File: config.mk
export PLATFORM = ihp-sg13g2
export DESIGN_NAME = exception_pipe_n
export DESIGN_NICKNAME = d
export VERILOG_FILES = /design/src/rtl/exception_pipe_n.sv
export SDC_FILE = /design/constraint.sdc
export NUM_CORES = 1
export LEC_CHECK = 0
export ABC_AREA = 1
export BUFFER_PORTS_ARGS = -buffer_cell sg13g2_buf_2
export CORE_AREA = 20 20 153 156
export DETAILED_ROUTE_END_ITERATION = 16
export DIE_AREA = 0 0 173 176
export PLACE_DENSITY = 0.71
export SLEW_MARGIN = 5
export SYNTH_ARGS = -nofsm -noshare
export SYNTH_HDL_FRONTEND = slang
export SYNTH_SLANG_ARGS = --single-unit
File: constraint.sdc
create_clock -name clk -period 1.63 [get_ports clk]
set_input_delay 0.163 -clock clk [delete_from_list [all_inputs] [get_ports clk]]
set_output_delay 0.163 -clock clk [all_outputs]
set_load 0.05 [all_outputs]
File: src/rtl/exception_pipe_n.sv
// exception_pipe_n: carries an exception record alongside the pipeline to commit,
// keeping the oldest detection, with per-stage flush and an optional late commit source.
module exception_pipe_n #(
   parameter int STAGES  = 2,
   parameter int CAUSE_W = 5,
   parameter int TVAL_W  = 32,
   parameter bit LATE_EN = 1'b1
) (
   input  logic                          clk,
   input  logic                          rst_sync,
   input  logic                          stall_n,
   input  logic [STAGES-1:0]             flush,
   input  logic [STAGES:0]               src_raise,
   input  logic [(STAGES+1)*CAUSE_W-1:0] src_cause,
   input  logic [(STAGES+1)*TVAL_W-1:0]  src_tval,
   output logic                          commit_raise,
   output logic [CAUSE_W-1:0]            commit_cause,
   output logic [TVAL_W-1:0]             commit_tval,
   output logic                          pending
);
   localparam int L = STAGES - 1;
   logic [STAGES-1:0]  raise_q, raise_d;
   logic [CAUSE_W-1:0] cause_q [STAGES];
   logic [CAUSE_W-1:0] cause_d [STAGES];
   logic [TVAL_W-1:0]  tval_q  [STAGES];
   logic [TVAL_W-1:0]  tval_d  [STAGES];
   logic               late;
   always_comb begin
      raise_d[0] = src_raise[0];
      cause_d[0] = src_cause[CAUSE_W-1:0];
      tval_d[0]  = src_tval[TVAL_W-1:0];
      for (int i = 1; i < STAGES; i++) begin
         raise_d[i] = raise_q[i-1] | src_raise[i];
         cause_d[i] = raise_q[i-1] ? cause_q[i-1] : src_cause[i*CAUSE_W +: CAUSE_W];
         tval_d[i]  = raise_q[i-1] ? tval_q[i-1] : src_tval[i*TVAL_W +: TVAL_W];
      end
   end
   // flush is per register, so a neighbour still captures the pre-flush contents
   always_ff @(posedge clk) begin
      for (int i = 0; i < STAGES; i++) begin
         if (rst_sync || flush[i]) begin
            raise_q[i] <= 1'b0;
            cause_q[i] <= '0;
            tval_q[i]  <= '0;
         end else if (stall_n) begin
            raise_q[i] <= raise_d[i];
            cause_q[i] <= cause_d[i];
            tval_q[i]  <= tval_d[i];
         end
      end
   end
   assign late         = LATE_EN && src_raise[STAGES];
   assign commit_raise = raise_q[L] || late;
   assign commit_cause = raise_q[L] ? cause_q[L] : late ? src_cause[STAGES*CAUSE_W +: CAUSE_W] : '0;
   assign commit_tval  = raise_q[L] ? tval_q[L] : late ? src_tval[STAGES*TVAL_W +: TVAL_W] : '0;
   assign pending      = |raise_q;
endmodule

==> run_results.csv, run 1 <==
group,metric,value,unit
power_and_ir_drop,p_total,4330,µW
final_layout,area_growth,35.4,%
timing,finalCriticalPeriod,1480,ps
global_route,antenna_found_initial,0,
global_route,grt_usage,7.86,%
floorplanning,pin_count,158,
critical_path,cpMostUsedCell,"buf_2",
timing,rsz0062_at_grt,"false",
detailed_routing,highest_layer,"Metal4",
synthesis,syn_area_per_cell,13.6,µm²
detailed_routing,viasPerCell,4.66,
timing,min_period_over_period,90.5,%
timing,slew_headroom,85.3,%
clocking,cts.path.max_buffers,2,
synthesis,synthCells,570,
synthesis,yosysMostFrequentCell,"nand2_1",
critical_path,cpPeakStageDelay,220,ps
place,gp_congestion,0.571,
final_layout,fillers,996,
detailed_routing,wl_metal4,268,µm
synthesis,synth-seq-cells,76,
clocking,ctsRootBufferMaster,"buf_4",
status,violations,"fanout limit",
power_and_ir_drop,ir_drop,0.0133,V
critical_path,cp-end-kind,"output port",
hold_path,hold_start,"src_tval[26]",
floorplanning,die_h,176,µm
clocking,cts_tree,"done",
hold_path,hold_depth,3,
synthesis,yosys_warnings,1,
final_layout,final_cell_area,0.0105,mm²
timing,setup_tns,0,ps
power_and_ir_drop,leakage,0.493,µW
critical_path,required,1470,ps
clocking,clk_latency,340,ps
clocking,clock_sinks,76,
detailed_routing,dr.pass1.iters,4,
critical_path,timing.rr.end,"tval_q[1][10]$_SDFFCE_PN0P_",
synthesis,ys.flop_type,"dfrbpq_1",
clocking,path_clk_slew,30,ps
timing,finalHoldViolCount,0,
hold_path,worstHoldPathType,"in -> reg",
final_layout,seq_area,0.00372,mm²
synthesis,synthTopCellsByArea,"dfrbpq_1 48%, nand2_1 34%, buf_8 5.5%",
synthesis,syn_area,0.00775,mm²
critical_path,path_cells,"inv_1, nand2_2, buf_4, buf_2, o21ai_1, buf_2",
synthesis,yosysTopAreaCell,"dfrbpq_1",
floorplanning,core_area,0.0175,mm²
synthesis,synth_cell_types,13,
timing,finalSetupViolations,0,
global_route,first_global_vias,4266,
floorplanning,tapCellCount,0,
place,placed_cells,817,
synthesis,synth_seq_area_share,48.0,%
place,numPortBuffers,157,
detailed_routing,detail_route.wl_per_cell,20.2,µm
critical_path,crit_fanout,8,
detailed_routing,metal3_length,7540,µm
final_layout,drive_gt1_share,24.3,%
place,dp_slack,424,ps
status,outcome,"complete, but fails checks",
hold_path,whs_endpoint,"tval_q[0][26]$_SDFFCE_PN0P_",
global_route,grt-ovfl-total,0,
synthesis,netlist.area_leader.share,48.0,%
final_layout,antenna_cells,0,
critical_path,startpoint_type,"flop",
critical_path,r2r_start,"raise_q[0]$_SDFFE_PP0P_",
timing,max_freq,678,MHz
detailed_routing,ant_nets,0,
place,dpl.hpwl,14500,µm
synthesis,synthTopCellsByCount,"358 x nand2_1, 76 x dfrbpq_1, 38 x inv_1",
floorplanning,rows,35,
detailed_routing,wl,17600,µm
critical_path,crit_type,"reg -> out",
place,dpl_cell_area,0.00952,mm²
final_layout,nets,989,
final_layout,multi_input_area,0.00324,mm²
floorplanning,die_x,173,µm
critical_path,cp_slowest_cell,"dfrbpq_1",
detailed_routing,wl_metal2,9810,µm
detailed_routing,drc,0,
timing,drv_slew,0,
timing,drv_fanout,1,
clocking,cts_inserted_buffers,17,
global_route,grt_pass1_wl,27000,µm
critical_path,crit_arrival,1310,ps
detailed_routing,first_iter_violations,156,
global_route,grt_max_degree,17,
floorplanning,die_area,0.0304,mm²
critical_path,rrSetupSlack,510,ps
timing,tightest_slew,369,ps
detailed_routing,via_count,4063,
timing,clock_skew,3.01,ps
final_layout,instances_no_fill,872,
critical_path,ff2ff_path_depth,7,
clocking,h-tree-depth,4,
power_and_ir_drop,power_density,412,mW/mm²
job,maxCapViolCount,0,
timing,setup_ws,154,ps
floorplanning,initial_utilization,44.2,%
==> power breakdown <==
group          switching [µW]  internal, µW  total [µW]
Clock                     482           747        1230
Sequential               20.2          2590        2610
Combinational             276           206         482
Total                     778          3550        4330
==> routing by layer <==
layer | GRT usage [%] | vias to the layer above
Metal1 | - | 2292
Metal2 | 20.6 | 1717
Metal4 | 0 | 0
Metal3 | 12.0 | 54
Metal5 | 0 | -
==> per-stage QoR <==
step	util (%)	hold slack, ps
floorplan	-	259
global placement	54.3	275
detailed placement	54.3	277
CTS	59.6	2.09
global route	59.9	4.01
finish	59.9	6.92
==> how the worst max path moves through the flow <==
stage	start	to	cells past startpoint
final	raise_q[1]$_SDFFE_PP0P_	commit_tval[9]	6
after global placement	raise_q[1]$_SDFFE_PP0P_	commit_tval[7]	6
after global routing	raise_q[1]$_SDFFE_PP0P_	commit_tval[7]	6
after CTS	raise_q[1]$_SDFFE_PP0P_	commit_tval[2]	6
after detailed placement	stall_n	tval_q[0][26]$_SDFFCE_PN0P_	7
after floorplan	raise_q[1]$_SDFFE_PP0P_	commit_tval[10]	5
==> timing repair <==
action                                  CTS  global route
gates resized for setup                   0             3
endpoints found under the setup margin    0            18
hold buffers                             32             2
endpoints found under the hold margin    32             2
setup buffers                             0             0
==> cells by family after synthesis <==
logic type	count (synthesis)	synth area share (%)
AND/OR/NAND/NOR	384	37.4
flip-flops	76	48.0
buffers and inverters	72	10.1
AO/OA/AOI/OAI	37	4.33
other	1	0.0936
==> worst max-delay path: cells and delay by family, from the launching register on <==
family	cells	cell delay [ps]
compound gates	1	120
buf+inv	4	520
flops	1	220
simple gates	1	110
==> placed cells by master, fill, tap and decap left out <==
cell	count
nand2b_1	2
buf_2	167
inv_1	42
nand2_2	21
inv_2	2
tiehi	76
buf_4	2
nand2_1	357
dfrbpq_1	76
nor3_2	4
dlygate4sd3_1	34
buf_8	16
o21ai_1	37
buf_1	36
==> area by class of cell <==
| cell class | count | share of cell area, % |
|---|---|---|
| Timing Repair Buffer | 238 | 22.4 |
| Tie cell | 76 | 5.26 |
| Multi-Input combinational cell | 421 | 30.9 |
| Clock buffer | 17 | 3.73 |
| Clock inverter | 4 | 0.207 |
| Inverter | 40 | 2.11 |
| Sequential cell | 76 | 35.5 |
==> sequential cells by signal, indices dropped and copies added, names as in the netlist <==
register and flops:
tval_q 64, raise_q 2, cause_q 10
Power figures use the tool's default switching activity.
==> inputs of run 2 (changes only) <==
Settings changed: BUFFER_PORTS_ARGS -buffer_cell sg13g2_buf_2 to -buffer_cell sg13g2_buf_4, CORE_AREA 20 20 153 156 to 20 20 151 154, DIE_AREA 0 0 173 176 to 0 0 171 174, HOLD_SLACK_MARGIN set to 0.06, PLACE_DENSITY 0.71 to 0.73.
==> run 2 against run 1 <==
The run still ends with fanout limit unresolved. Clock power about the same. Combinational power up 21%. Die area fell by 2.3%. Wire length is 3.3% higher. Total power is 2.5% higher. Sequential power is essentially flat. Clock skew increased by 1.0 ps. Sequential share of layout area down 3.0 points. Sequential cell count unchanged. Critical path type unchanged.
==> run_results.csv, run 2 (synthesis gave the netlist of run 1 again) <==
group,metric,value,unit
detailed_routing,drc,0,
power_and_ir_drop,p_total,4430,µW
place,dpl_cell_area,0.0104,mm²
power_and_ir_drop,leakage,0.412,µW
clocking,cts_inserted_buffers,17,
final_layout,nets,999,
timing,min_period_over_period,89.2,%
critical_path,cpPeakStageDelay,250,ps
final_layout,antenna_cells,0,
floorplanning,core_area,0.0168,mm²
detailed_routing,first_iter_violations,127,
power_and_ir_drop,combPwrFrac,13.2,%
global_route,antenna_found_initial,0,
detailed_routing,wl_metal4,366,µm
detailed_routing,viasPerCell,4.66,
status,violations,"fanout limit",
final_layout,fillers,864,
final_layout,drive_gt1_share,23.5,%
clocking,h-tree-depth,4,
power_and_ir_drop,ir_drop,0.0165,V
critical_path,path_cells,"buf_2, buf_1, buf_2, nand2_1, o21ai_1, buf_4",
final_layout,final_cell_area,0.0115,mm²
timing,drv_fanout,1,
clocking,clk_latency,330,ps
detailed_routing,dr.pass1.iters,5,
detailed_routing,ant_nets,0,
critical_path,crit_arrival,1290,ps
timing,max_freq,687,MHz
global_route,grt-ovfl-total,0,
power_and_ir_drop,p_int,3640,µW
timing,setup_tns,0,ps
critical_path,crit_fanout,8,
place,gp_congestion,0.556,
final_layout,area_growth,48.0,%
global_route,grt_max_degree,17,
timing,finalCriticalPeriod,1450,ps
critical_path,cp_slowest_cell,"dfrbpq_1",
timing,clock_skew,4.01,ps
clocking,cts.path.max_buffers,2,
critical_path,startpoint_type,"flop",
floorplanning,die_h,174,µm
final_layout,reg.largest.list,"tval_q x64, cause_q x10, raise_q x2",
final_layout,multi_input_area,0.00324,mm²
final_layout,seq_area,0.00372,mm²
detailed_routing,wl,18200,µm
final_layout,largest_reg_flops,64,
timing,drv_slew,0,
global_route,grt_pass1_wl,28200,µm
floorplanning,pin_count,158,
floorplanning,rows,34,
hold_path,worstHoldPathType,"in -> reg",
clocking,path_clk_slew,30,ps
place,dpl.hpwl,14600,µm
timing,finalHoldViolCount,0,
power_and_ir_drop,clockPowerShare,27.9,%
clocking,ctsRootBufferMaster,"buf_4",
power_and_ir_drop,p_switching,794,µW
detailed_routing,metal3_length,7810,µm
critical_path,timing.critical_path.buf_inv,4,
power_and_ir_drop,sw_frac_of_total,17.9,%
status,outcome,"complete, but fails checks",
floorplanning,tapCellCount,0,
critical_path,cp-end-kind,"output port",
power_and_ir_drop,power_density,386,mW/mm²
final_layout,layout_commonest_cell,"nand2_1",
job,maxCapViolCount,0,
final_layout,layout_common_cells,"357 x nand2_1, 160 x buf_4, 76 x dfrbpq_1, 76 x tiehi, 45 x buf_1",
floorplanning,die_x,171,µm
timing,slew_headroom,85.7,%
floorplanning,initial_utilization,46.2,%
timing,tightest_slew,360,ps
detailed_routing,via_count,4108,
detailed_routing,detail_route.wl_per_cell,20.6,µm
place,numPortBuffers,157,
power_and_ir_drop,p_seq_share,59.0,%
critical_path,cpMostUsedCell,"buf_2",
timing,finalSetupViolations,0,
clocking,cts_tree,"done",
detailed_routing,wl_metal2,10000,µm
critical_path,required,1470,ps
final_layout,largest_register,"tval_q",
global_route,first_global_vias,4387,
clocking,clock_sinks,76,
final_layout,final_core_util,68.4,%
floorplanning,die_area,0.0298,mm²
critical_path,crit_family,"buffers and inverters",
critical_path,crit_type,"reg -> out",
global_route,grt_usage,8.41,%
timing,rsz0062_at_grt,"false",
==> run 2: cell types whose count changed in the layout (fill, tap and decap cells not counted) <==
cell	delta
buf_1	+9
dlygate4sd3_1	+6
buf_4	+158
buf_2	-163
==> run 2: worst paths after layout <==
path	slack, ps	start	cells after the start	endpoint
max	180	raise_q[1]$_SDFFE_PP0P_	6	commit_tval[8]
min	70	src_tval[37]	5	tval_q[1][5]$_SDFFCE_PN0P_
max reg2reg	520	raise_q[0]$_SDFFE_PP0P_	7	tval_q[1][18]$_SDFFCE_PN0P_
min reg2reg	290	tval_q[0][8]$_SDFFCE_PN0P_	2	tval_q[0][8]$_SDFFCE_PN0P_
==> run 2: worst min-delay path, delay by kind of cell <==
| family | cells | cell delay, ps |
|---|---|---|
| buf+inv | 1 | 60 |
| simple gates | 4 | 150 |
==> run 2: what timing repair did <==
action | 4_1_cts | 5_1_grt
setup buffers | 0 | 3
hold endpoints to repair | 39 | 1
gates resized for setup | 0 | 4
setup endpoints to repair | 0 | 18
hold buffers | 39 | 1
==> run 2: power by group through the flow <==
| stage | sequential [µW] | combinational (µW) | clock, µW |
|---|---|---|---|
| 5_1_grt | 2620 | 632 | 1340 |
| 3_5_place_dp | 2640 | 515 | 0 |
| 2_1_floorplan | 2630 | 275 | 0 |
| 4_1_cts | 2610 | 577 | 1260 |
| 3_3_place_gp | 2640 | 507 | 0 |
| 6_report | 2610 | 584 | 1240 |
==> run 2: stage by stage <==
step	std cells	hold slack (ps)	setup slack [ps]
after floorplan	645	259	609
after global placement	818	275	450
after detailed placement	818	279	409
after CTS	878	60.8	50.4
after global routing	882	64.4	33.4
final	882	72.7	175
==> run 2: metal layers <==
| metal | share of wire (%) | vias up | global-route usage [%] |
|---|---|---|---|
| Metal5 | 0 | - | 0 |
| Metal4 | 2.0 | 0 | 0.225 |
| Metal3 | 43 | 49 | 13.0 |
| Metal2 | 55 | 1748 | 21.3 |
| Metal1 | - | 2311 | - |
==> run 2: layout make-up <==
type	instances	share of cell area, %
multi-input combinational	421	28.2
inverter	40	1.93
sequential	76	32.5
clock buffer	17	3.42
clock inverter	4	0.190
tie	76	4.81
timing repair buffer	248	29.0
==> inputs of run 3 (changes only) <==
Settings changed: REMOVE_ABC_BUFFERS set to 1.
==> run 3 against run 2 <==
The flow still finishes with violations (fanout limit). Die area unchanged. Register-to-register slack gained 90 ps. Clock skew up 2.4 ps. Core utilization decreased by 0.30 points. Worst hold slack worse by 1.8 ps. Clock power hardly changed. Critical path depth did not move. Sequential cell count is the same. First-iteration DRC count rose by 54%. Non-clock buffer count down 6.
==> run_results.csv, run 3 (synthesis gave the netlist of run 1 again) <==
group,metric,value,unit
final_layout,antenna_cells,0,
floorplanning,tapCellCount,0,
power_and_ir_drop,sw_frac_of_total,17.9,%
detailed_routing,metal3_length,7150,µm
global_route,grt_max_degree,17,
timing,min_period_over_period,91.7,%
detailed_routing,wl_metal4,251,µm
final_layout,nets,993,
timing,drv_slew,0,
timing,setup_tns,0,ps
final_layout,final_core_util,68.1,%
timing,finalHoldViolCount,0,
critical_path,r2r_start,"raise_q[0]$_SDFFE_PP0P_",
clocking,clock_sinks,76,
power_and_ir_drop,p_switching,792,µW
place,dpl_cell_area,0.0104,mm²
timing,max_freq,669,MHz
hold_path,worstHoldPathType,"in -> reg",
global_route,first_global_vias,4238,
clocking,cts.path.max_buffers,2,
clocking,postCtsSetupBuffers,0,
place,dpl.hpwl,14900,µm
detailed_routing,wl_metal2,10900,µm
clocking,clk_latency,330,ps
power_and_ir_drop,power_density,388,mW/mm²
floorplanning,core_area,0.0168,mm²
critical_path,cpMostUsedCell,"buf_2",
timing,finalCriticalPeriod,1490,ps
critical_path,timing.rr.end,"cause_q[1][3]$_SDFFCE_PN0P_",
final_layout,drive_gt1_share,23.9,%
power_and_ir_drop,leakage,0.414,µW
status,outcome,"complete, but fails checks",
critical_path,startpoint,"raise_q[1]$_SDFFE_PP0P_",
power_and_ir_drop,clockPowerShare,27.8,%
global_route,grt-ovfl-total,0,
global_route,grt_pass1_wl,28200,µm
final_layout,layout_commonest_cell,"nand2_1",
final_layout,largest_reg_flops,64,
final_layout,reg.largest.list,"tval_q x64, cause_q x10, raise_q x2",
place,numPortBuffers,157,
timing,slew_headroom,89.0,%
power_and_ir_drop,p_int,3640,µW
final_layout,area_growth,47.4,%
detailed_routing,drc,0,
power_and_ir_drop,p_total,4430,µW
timing,clock_skew,6.36,ps
floorplanning,initial_utilization,46.2,%
clocking,cts_tree,"done",
clocking,cts_inserted_buffers,17,
timing,fin_hold_ws,71.0,ps
timing,drv_fanout,1,
floorplanning,die_h,174,µm
detailed_routing,wl,18400,µm
timing,finalSetupViolations,0,
final_layout,final_cell_area,0.0114,mm²
detailed_routing,viasPerCell,4.64,
floorplanning,pin_count,158,
critical_path,cpPeakStageDelay,260,ps
detailed_routing,detail_route.wl_per_cell,20.9,µm
clocking,h-tree-depth,4,
detailed_routing,via_count,4068,
critical_path,ff2ff_path_depth,6,
floorplanning,die_x,171,µm
final_layout,largest_register,"tval_q",
clocking,path_clk_slew,40,ps
critical_path,path_cells,"buf_1, buf_2, buf_2, nand2_1, o21ai_1, buf_4",
critical_path,cp-end-kind,"output port",
critical_path,worstSetupEndpoint,"commit_tval[11]",
critical_path,crit_type,"reg -> out",
critical_path,crit_arrival,1330,ps
critical_path,required,1470,ps
power_and_ir_drop,p_seq_share,59.0,%
job,maxCapViolCount,0,
global_route,antenna_found_initial,0,
detailed_routing,dr.pass1.iters,4,
status,violations,"fanout limit",
floorplanning,die_area,0.0298,mm²
power_and_ir_drop,ir_drop,0.00673,V
detailed_routing,first_iter_violations,195,
final_layout,fillers,864,
final_layout,layout_common_cells,"358 x nand2_1, 160 x buf_4, 76 x dfrbpq_1, 76 x tiehi, 42 x inv_1",
critical_path,cp_slowest_cell,"dfrbpq_1",
floorplanning,rows,34,
timing,rsz0062_at_grt,"false",
timing,tightest_slew,276,ps
place,gp_congestion,0.536,
critical_path,crit_fanout,8,
critical_path,rrSetupSlack,610,ps
clocking,ctsRootBufferMaster,"buf_4",
critical_path,startpoint_type,"flop",
detailed_routing,ant_nets,0,
power_and_ir_drop,combPwrFrac,13.1,%
global_route,grt_usage,8.43,%
run 3: cell types whose count changed in the layout (fill, tap and decap cells not counted), sizes merged:
cell         previous run  this run
buf                   225       220
dlygate4sd3            40        39
run 3: layout make-up:
cell class                 instances  area [µm²]  share of cell area [%]
clock buffer                      17         392                    3.43
clock inverter                     4        21.8                   0.191
inverter                          40         221                    1.94
multi-input combinational        421        3240                    28.3
sequential                        76        3720                    32.6
tie                               76         552                    4.83
timing repair buffer             242        3280                    28.7
run 3: worst min path at each step:
| stage | start | endpoint | slack [ps] | cells after the start |
|---|---|---|---|---|
| 5_1_grt | src_tval[61] | tval_q[1][29]$_SDFFCE_PN0P_ | 70 | 5 |
| 6_report | src_tval[41] | tval_q[1][9]$_SDFFCE_PN0P_ | 70 | 5 |
| 4_1_cts | src_tval[37] | tval_q[1][5]$_SDFFCE_PN0P_ | 60 | 5 |
| 2_1_floorplan | src_tval[0] | tval_q[0][0]$_SDFFCE_PN0P_ | 260 | 2 |
| 3_5_place_dp | tval_q[0][29]$_SDFFCE_PN0P_ | tval_q[0][29]$_SDFFCE_PN0P_ | 280 | 2 |
| 3_3_place_gp | tval_q[0][23]$_SDFFCE_PN0P_ | tval_q[0][23]$_SDFFCE_PN0P_ | 280 | 2 |
run 3: critical path: cells and delay by family, from the launching register on:
family	cells	cell delay (ps)
AND/OR/NAND/NOR	1	60
buffers and inverters	4	630
AO/OA/AOI/OAI	1	60
flip-flops	1	260
run 3: metrics by stage:
| step | instances | worst slack [ps] |
|---|---|---|
| after global routing | 876 | 30.7 |
| after global placement | 816 | 433 |
| final | 876 | 136 |
| after CTS | 875 | 11.5 |
| after detailed placement | 816 | 364 |
| after floorplan | 613 | -271 |
run 3: metal layers:
metal   up-vias  track usage, %  part of all wire [%]
Metal1     2296               -                     -
Metal2     1722            23.3                    60
Metal3       50            11.6                    39
Metal4        0               0                   1.4
Metal5        -               0                     0
run 3: power by group through the flow:
stage / Combinational (µW) / Sequential (µW) / Clock, µW
after floorplan: 224 / 2640 / 0
after global placement: 509 / 2640 / 0
after detailed placement: 516 / 2640 / 0
after CTS: 577 / 2610 / 1260
after global routing: 626 / 2620 / 1330
final: 581 / 2610 / 1230
run 3: what timing repair did:
item | 4_1_cts | 5_1_grt
endpoints found under the hold margin | 38 | 1
endpoints found under the setup margin | 0 | 15
hold buffers | 38 | 1
gates resized for setup | 0 | 5
